[src/rtl/uart_pkg.sv]
// uart_pkg: shared types and constants for the parametrised UART blocks.
//   tx_state_e          transmitter FSM state encoding
//   PAR_EVEN / PAR_ODD  parity-type selector values
//   DEF_DATA_WIDTH      default data bits per frame
//   DEF_PRESC_W         default width of the prescale input
package uart_pkg;

  localparam int unsigned DEF_DATA_WIDTH = 8;
  localparam int unsigned DEF_PRESC_W    = 6;

  localparam logic PAR_EVEN = 1'b0;
  localparam logic PAR_ODD  = 1'b1;

  typedef enum logic [2:0] {
    ST_IDLE,
    ST_START,
    ST_DATA,
    ST_PARITY,
    ST_STOP,
    ST_STOP2
  } tx_state_e;

endpackage

[src/rtl/uart_tx_bit_timer.sv]
// uart_tx_bit_timer: per-bit prescale down-counter.
//   clk, rst_n   clock, asynchronous active-low reset
//   load         restart the count for a new bit
//   prescale     clocks per bit (0 is treated as 1), sampled on load
//   bit_done_c   high in the last cycle of the current bit (counter at 0)
module uart_tx_bit_timer
  import uart_pkg::*;
#(
  parameter int unsigned PRESC_W = DEF_PRESC_W
) (
  input  logic               clk,
  input  logic               rst_n,
  input  logic               load,
  input  logic [PRESC_W-1:0] prescale,
  output logic               bit_done_c
);

  logic [PRESC_W-1:0] cnt;

  // Reload with max(prescale,1)-1, then count down and park at 0.
  always_ff @(posedge clk or negedge rst_n) begin
    if (!rst_n) begin
      cnt <= '0;
    end else if (load) begin
      cnt <= (prescale == '0) ? '0 : prescale - PRESC_W'(1);
    end else if (cnt != '0) begin
      cnt <= cnt - PRESC_W'(1);
    end
  end

  assign bit_done_c = (cnt == '0);

endmodule

[src/rtl/uart_tx_param.sv]
// uart_tx_param: parametrised UART transmitter.
// Frame: start(0), DATA_WIDTH data bits LSB first, optional parity, 1 or 2
// stop bits; each bit lasts max(PRESCALE,1) clocks. Frame configuration is
// captured with the word at acceptance.
// Build option: define UART_TX_HOLD_EN for a one-word holding register that
// allows gap-free back-to-back frames.
//   CLK, RST        clock, asynchronous active-low reset
//   P_DATA          word to send
//   DATA_VALID      P_DATA valid
//   DATA_READY      word can be accepted this cycle
//   PAR_EN/PAR_TYP  parity enable / type (0 even, 1 odd)
//   STOP2           two stop bits
//   PRESCALE        clocks per bit
//   TX_OUT          serial line, idle high
//   Busy            frame in progress
module uart_tx_param
  import uart_pkg::*;
#(
  parameter int unsigned DATA_WIDTH = DEF_DATA_WIDTH,
  parameter int unsigned PRESC_W    = DEF_PRESC_W
) (
  input  logic                  CLK,
  input  logic                  RST,
  input  logic [DATA_WIDTH-1:0] P_DATA,
  input  logic                  DATA_VALID,
  output logic                  DATA_READY,
  input  logic                  PAR_EN,
  input  logic                  PAR_TYP,
  input  logic                  STOP2,
  input  logic [PRESC_W-1:0]    PRESCALE,
  output logic                  TX_OUT,
  output logic                  Busy
);

  localparam int unsigned IDX_W = (DATA_WIDTH > 1) ? $clog2(DATA_WIDTH) : 1;
  localparam logic [IDX_W-1:0] LAST_IDX = IDX_W'(DATA_WIDTH - 1);

  tx_state_e state, next_state;

  logic [DATA_WIDTH-1:0] cfg_data;
  logic                  cfg_par_en;
  logic                  cfg_par_typ;
  logic                  cfg_stop2;
  logic [PRESC_W-1:0]    cfg_presc;
  logic [IDX_W-1:0]      bit_idx;

  logic                  bit_done_c;
  logic                  accept_c;
  logic                  start_c;
  logic                  frame_end_c;
  logic                  load_c;
  logic                  ready_c;
  logic                  tx_c;
  logic                  busy_c;
  logic [PRESC_W-1:0]    timer_presc_c;

  // Configuration for the frame about to start (from hold or from inputs).
  logic [DATA_WIDTH-1:0] nxt_data_c;
  logic                  nxt_par_en_c;
  logic                  nxt_par_typ_c;
  logic                  nxt_stop2_c;
  logic [PRESC_W-1:0]    nxt_presc_c;
  logic                  hold_full;

  assign accept_c    = DATA_VALID && DATA_READY;
  assign frame_end_c = bit_done_c &&
                       (((state == ST_STOP) && !cfg_stop2) || (state == ST_STOP2));
  assign start_c     = ((state == ST_IDLE) && (accept_c || hold_full)) ||
                       (frame_end_c && hold_full);
  assign load_c      = start_c || ((state != ST_IDLE) && bit_done_c);
  assign timer_presc_c = start_c ? nxt_presc_c : cfg_presc;

`ifdef UART_TX_HOLD_EN
  logic [DATA_WIDTH-1:0] hold_data;
  logic                  hold_par_en;
  logic                  hold_par_typ;
  logic                  hold_stop2;
  logic [PRESC_W-1:0]    hold_presc;
  logic                  hold_wr_c;
  logic                  hold_rd_c;

  // Words accepted while a frame is running park here; a full hold always
  // supplies the next frame, and DATA_READY is held low while it is full.
  assign hold_wr_c = accept_c && (state != ST_IDLE);
  assign hold_rd_c = start_c && hold_full;
  assign ready_c   = !((hold_full && !hold_rd_c) || hold_wr_c);

  assign nxt_data_c    = hold_full ? hold_data    : P_DATA;
  assign nxt_par_en_c  = hold_full ? hold_par_en  : PAR_EN;
  assign nxt_par_typ_c = hold_full ? hold_par_typ : PAR_TYP;
  assign nxt_stop2_c   = hold_full ? hold_stop2   : STOP2;
  assign nxt_presc_c   = hold_full ? hold_presc   : PRESCALE;

  // Holding register: data plus its latched frame configuration.
  always_ff @(posedge CLK or negedge RST) begin
    if (!RST) begin
      hold_full    <= 1'b0;
      hold_data    <= '0;
      hold_par_en  <= 1'b0;
      hold_par_typ <= 1'b0;
      hold_stop2   <= 1'b0;
      hold_presc   <= '0;
    end else if (hold_wr_c) begin
      hold_full    <= 1'b1;
      hold_data    <= P_DATA;
      hold_par_en  <= PAR_EN;
      hold_par_typ <= PAR_TYP;
      hold_stop2   <= STOP2;
      hold_presc   <= PRESCALE;
    end else if (hold_rd_c) begin
      hold_full    <= 1'b0;
    end
  end
`else
  assign hold_full     = 1'b0;
  assign ready_c       = (next_state == ST_IDLE);
  assign nxt_data_c    = P_DATA;
  assign nxt_par_en_c  = PAR_EN;
  assign nxt_par_typ_c = PAR_TYP;
  assign nxt_stop2_c   = STOP2;
  assign nxt_presc_c   = PRESCALE;
`endif

  uart_tx_bit_timer #(
    .PRESC_W (PRESC_W)
  ) u_timer (
    .clk        (CLK),
    .rst_n      (RST),
    .load       (load_c),
    .prescale   (timer_presc_c),
    .bit_done_c (bit_done_c)
  );

  // State register.
  always_ff @(posedge CLK or negedge RST) begin
    if (!RST) begin
      state <= ST_IDLE;
    end else begin
      state <= next_state;
    end
  end

  // Next-state logic.
  always_comb begin
    next_state = state;
    case (state)
      ST_IDLE:   if (start_c) next_state = ST_START;
      ST_START:  if (bit_done_c) next_state = ST_DATA;
      ST_DATA:   if (bit_done_c && (bit_idx == LAST_IDX))
                   next_state = cfg_par_en ? ST_PARITY : ST_STOP;
      ST_PARITY: if (bit_done_c) next_state = ST_STOP;
      ST_STOP:   if (bit_done_c) begin
                   if (cfg_stop2)    next_state = ST_STOP2;
                   else if (start_c) next_state = ST_START;
                   else              next_state = ST_IDLE;
                 end
      ST_STOP2:  if (bit_done_c) next_state = start_c ? ST_START : ST_IDLE;
      default:   next_state = ST_IDLE;
    endcase
  end

  // Output decode; the values are registered one cycle later.
  always_comb begin
    tx_c   = 1'b1;
    busy_c = (state != ST_IDLE);
    case (state)
      ST_START:  tx_c = 1'b0;
      ST_DATA:   tx_c = cfg_data[bit_idx];
      ST_PARITY: begin
        case (cfg_par_typ)
          PAR_EVEN: tx_c = ^cfg_data;
          PAR_ODD:  tx_c = ~^cfg_data;
          default:  tx_c = 1'b1;
        endcase
      end
      default:   tx_c = 1'b1;
    endcase
  end

  // Frame configuration, bit index and registered outputs.
  always_ff @(posedge CLK or negedge RST) begin
    if (!RST) begin
      cfg_data    <= '0;
      cfg_par_en  <= 1'b0;
      cfg_par_typ <= 1'b0;
      cfg_stop2   <= 1'b0;
      cfg_presc   <= '0;
      bit_idx     <= '0;
      TX_OUT      <= 1'b1;
      Busy        <= 1'b0;
      DATA_READY  <= 1'b1;
    end else begin
      if (start_c) begin
        cfg_data    <= nxt_data_c;
        cfg_par_en  <= nxt_par_en_c;
        cfg_par_typ <= nxt_par_typ_c;
        cfg_stop2   <= nxt_stop2_c;
        cfg_presc   <= nxt_presc_c;
      end
      if (start_c) begin
        bit_idx <= '0;
      end else if ((state == ST_DATA) && bit_done_c) begin
        bit_idx <= (bit_idx == LAST_IDX) ? '0 : bit_idx + IDX_W'(1);
      end
      TX_OUT     <= tx_c;
      Busy       <= busy_c;
      DATA_READY <= ready_c;
    end
  end

endmodule

[config.mk]
export PLATFORM = ihp-sg13g2
export DESIGN_NAME = uart_tx_param
export DESIGN_NICKNAME = d
export VERILOG_FILES = /design/src/rtl/uart_pkg.sv /design/src/rtl/uart_tx_bit_timer.sv /design/src/rtl/uart_tx_param.sv
export SDC_FILE = /design/constraint.sdc
export NUM_CORES = 1
export LEC_CHECK = 0
export BUFFER_PORTS_ARGS = -buffer_cell sg13g2_buf_2
export CAP_MARGIN = 10
export CORE_MARGIN = 24
export CORE_UTILIZATION = 59
export CTS_BUF_LIST = sg13g2_buf_2 sg13g2_buf_4 sg13g2_buf_8
export DETAILED_ROUTE_END_ITERATION = 16
export PLACE_DENSITY = 0.9
export SYNTH_ARGS = -nofsm -noshare
export SYNTH_HDL_FRONTEND = slang
export SYNTH_HIERARCHICAL = 1
export SYNTH_SLANG_ARGS = --single-unit
[constraint.sdc]
create_clock -name CLK -period 1.85 [get_ports CLK]
set_clock_uncertainty 0.1 [all_clocks]
set_input_delay 0.2775 -clock CLK [delete_from_list [all_inputs] [get_ports CLK]]
set_output_delay 0.2775 -clock CLK [all_outputs]
set_load 0.005 [all_outputs]
==> impl_metrics.py <==
metrics = {
    "clock_tree": {
        "cts_resized": 0,
        "cts_root_buf": "buf_4",
        "ctsHoldBuffers": 0,
        "clk_pin_slew_ns": 0.04,
        "cts_setup_buffers": 0,
        "clk_latency_ns": 0.21,
        "htreeDepth": 3,
        "cts.sinks": 32,
        "cts_made_buffers": 9,
        "max-clock-path-buffers": 2,
        "tritoncts": "built",
    },
    "synthesis": {
        "ys_ff_latch": 32,
        "synth_area_sq_um": 3060,
        "synth_flop_cell": "dfrbpq_1",
        "synth_common_cells": "dfrbpq_1 (32), mux2_1 (19), a21oi_1 (11), inv_1 (11), nor2_1 (11)",
        "synthCells": 162,
        "yosysTopAreaCellShare": 0.512,
        "yosys_warnings": 4,
        "yosysTopAreaCell": "dfrbpq_1",
        "yosysMostFrequentCell": "dfrbpq_1",
        "netlist_top_cells_area": "dfrbpq_1 (51%), mux2_1 (11%), xnor2_1 (4.3%)",
        "syn_avg_cell_area_sq_um": 18.9,
        "synth-seq-area-share": 0.512,
        "synth_cell_types": 28,
        "synth_nets": 182,
    },
    "power": {
        "p_sw_uw": 760,
        "max-vdd-ir-drop_uv": 4150,
        "p_leak_uw": 0.114,
        "total_power_uw": 2860,
        "seqPwrFrac": 0.544,
        "power.share.switching": 0.266,
        "internal_power_uw": 2100,
        "pwr-share-comb": 0.342,
        "power_density_nw_per_um2": 837,
        "power.share.clock": 0.114,
    },
    "finish": {
        "n_antenna_cell": 0,
        "nets": 222,
        "final_layout_size_suffix_gt1_frac": 0.185,
        "syn2layout_area_growth_pct": 11.4,
    },
    "floorplan": {
        "io-pin-count": 23,
        "dieArea_sq_um": 14400,
        "die-width_microns": 120,
        "row_count": 18,
        "die_h_microns": 120,
        "initial_utilization": 0.626,
        "tap-cell-count": 0,
        "core_sq_um": 4900,
    },
    "min_path": {
        "hp-class": "in -> reg",
    },
    "worst_setup_path": {
        "path_class": "reg -> reg",
        "setup.worst_path.start_class": "flip-flop",
        "cp.arrival_ns": 1.68,
        "endpoint_kind": "flip-flop",
        "rrSetupSlack_ns": 0.16,
        "cp_max_fo": 8,
        "cp.required_ns": 1.85,
    },
    "timing": {
        "hold_viol": 0,
        "timing.final.crit_share": 0.912,
        "slew_headroom": 0.887,
        "tightest_slew_ns": 0.282,
        "fin_crit_ns": 1.69,
        "drv_fanout": 0,
        "max_freq_mhz": 592,
        "rsz0062_at_grt": "false",
        "tns_ns": 0,
        "report.final.slew_viol_count": 0,
        "finalSetupViolCount": 0,
    },
    "detailed_routing": {
        "dr_wl_metal4_microns": 94,
        "drt_first_iter_violations": 113,
        "vias": 1224,
        "wl_mm": 4.88,
        "ant_nets": 0,
        "wl_metal2_mm": 2.66,
        "drc": 0,
        "drt_pass1_iterations": 4,
        "metal3_length_mm": 2.09,
        "via_per_inst": 6.12,
        "route.detailed.wl_per_inst_microns": 24.4,
    },
    "outcome": {
        "status": "completed",
    },
    "place": {
        "gp_congestion": 0.496,
        "dpl.hpwl_mm": 3.83,
        "io_buffers": 22,
    },
    "global_routing": {
        "use_metal3": 0.0737,
        "metal4_usage": 0,
        "grtUsagemetal2": 0.134,
        "grt_use_total": 0.0502,
        "grt_pass1_wl_mm": 7.76,
        "overflow": 0,
        "grt_pass1_vias": 1249,
        "top_usage_layer": "Metal2",
        "antenna_found_initial": 0,
        "grt_max_degree": 9,
    },
    "run": {
        "max-cap-violations": 0,
    },
}
[state kept, by name, summed over array words and instances (netlist names)]
signal and flops:
cfg_presc 6, TX_OUT 1, Busy 1, u_timer/cnt 6, cfg_stop2 1, state 3, bit_idx 3, cfg_par_typ 1
cfg_data 8, cfg_par_en 1, DATA_READY 1
[cells by family (layout without fill, tap and decap cells)]
| kind of cell | Yosys count | after routing | share of synthesized area |
|---|---|---|---|
| DFF | 32 | 32 | 0.512 |
| and+or+nand+nor | 59 | 59 | 0.185 |
| muxes | 21 | 21 | 0.137 |
| buffers and inverters | 15 | 53 | 0.0391 |
| xor gates and xnor gates | 11 | 11 | 0.0521 |
| AOI/OAI and AO/OA | 24 | 24 | 0.0752 |
[power groups by stage]
stage | clock network [uW] | registers [uW] | logic, uW
floorplan | 0 | 1530 | 790
global placement | 0 | 1550 | 930
detailed placement | 0 | 1570 | 967
CTS | 334 | 1560 | 973
global route | 363 | 1590 | 1080
finish | 326 | 1550 | 976
[routing by layer]
metal   vias to the layer above  part of all wire
Metal4                        3             0.019
Metal5                        -            0.0080
Metal3                       21              0.43
Metal2                      541              0.54
Metal1                      659                 -
[per-stage QoR]
stage	util	cell area (sq um)	setup WS, ns	hold WS (ns)	cells
6_report	0.697	3410	0.162	0.160	200
5_1_grt	0.697	3410	0.0448	0.141	200
4_1_cts	0.697	3410	0.184	0.151	200
3_5_place_dp	0.670	3280	0.161	0.221	191
3_3_place_gp	0.670	3280	0.226	0.219	191
2_1_floorplan	-	3060	0.400	0.197	162
[area by class of cell]
class                   instances  area (sq um)
inverters                      11          59.9
clock buffers                   9           131
fillers                       223          1480
flip-flops and latches         32          1570
multi-input cells             115          1380
repair buffers                 33           279
[path summary, 6_finish.rpt]
check / depth (start not counted) / to / from
setup / recovery: 7 / u_timer/cnt[0] / state[0]
hold / removal: 2 / cfg_par_typ / PAR_TYP
setup reg to reg: 7 / u_timer/cnt[0] / state[0]
hold reg to reg: 1 / cfg_par_typ / cfg_par_typ
max in group asynchronous: 3 / cfg_presc[1] / RST
min in group asynchronous: 1 / cfg_data[4] / RST
[critical path: stages (launching register included)]
cell	delay, ns
dfrbpq_1	0.25
nor3_2	0.15
nand2_1	0.28
mux2_1	0.24
or4_1	0.27
nor2_2	0.08
a21oi_1	0.08
a21o_1	0.12
[layout by cell type, fill, tap and decap left out]
| master | instances |
|---|---|
| and2_1 | 7 |
| xnor2_1 | 9 |
| nand2b_1 | 4 |
| buf_4 | 9 |
| xor2_1 | 2 |
| dfrbpq_1 | 32 |
| nand3_1 | 5 |
| nand3b_1 | 3 |
| nor4_2 | 2 |
| nor2b_2 | 1 |
| mux4_1 | 2 |
| nor3_1 | 5 |
| o21ai_1 | 8 |
| or2_1 | 4 |
| mux2_1 | 19 |
| a21o_1 | 2 |
| a21oi_1 | 11 |
| inv_1 | 11 |
| nor2_2 | 2 |
| nand4_1 | 1 |
| or4_1 | 1 |
| a22oi_1 | 3 |
| nor2b_1 | 8 |
| buf_1 | 11 |
| nor2_1 | 11 |
| nor3_2 | 1 |
| nand2_1 | 4 |
| buf_2 | 22 |
Note: power is estimated with default switching activity, not from simulation.
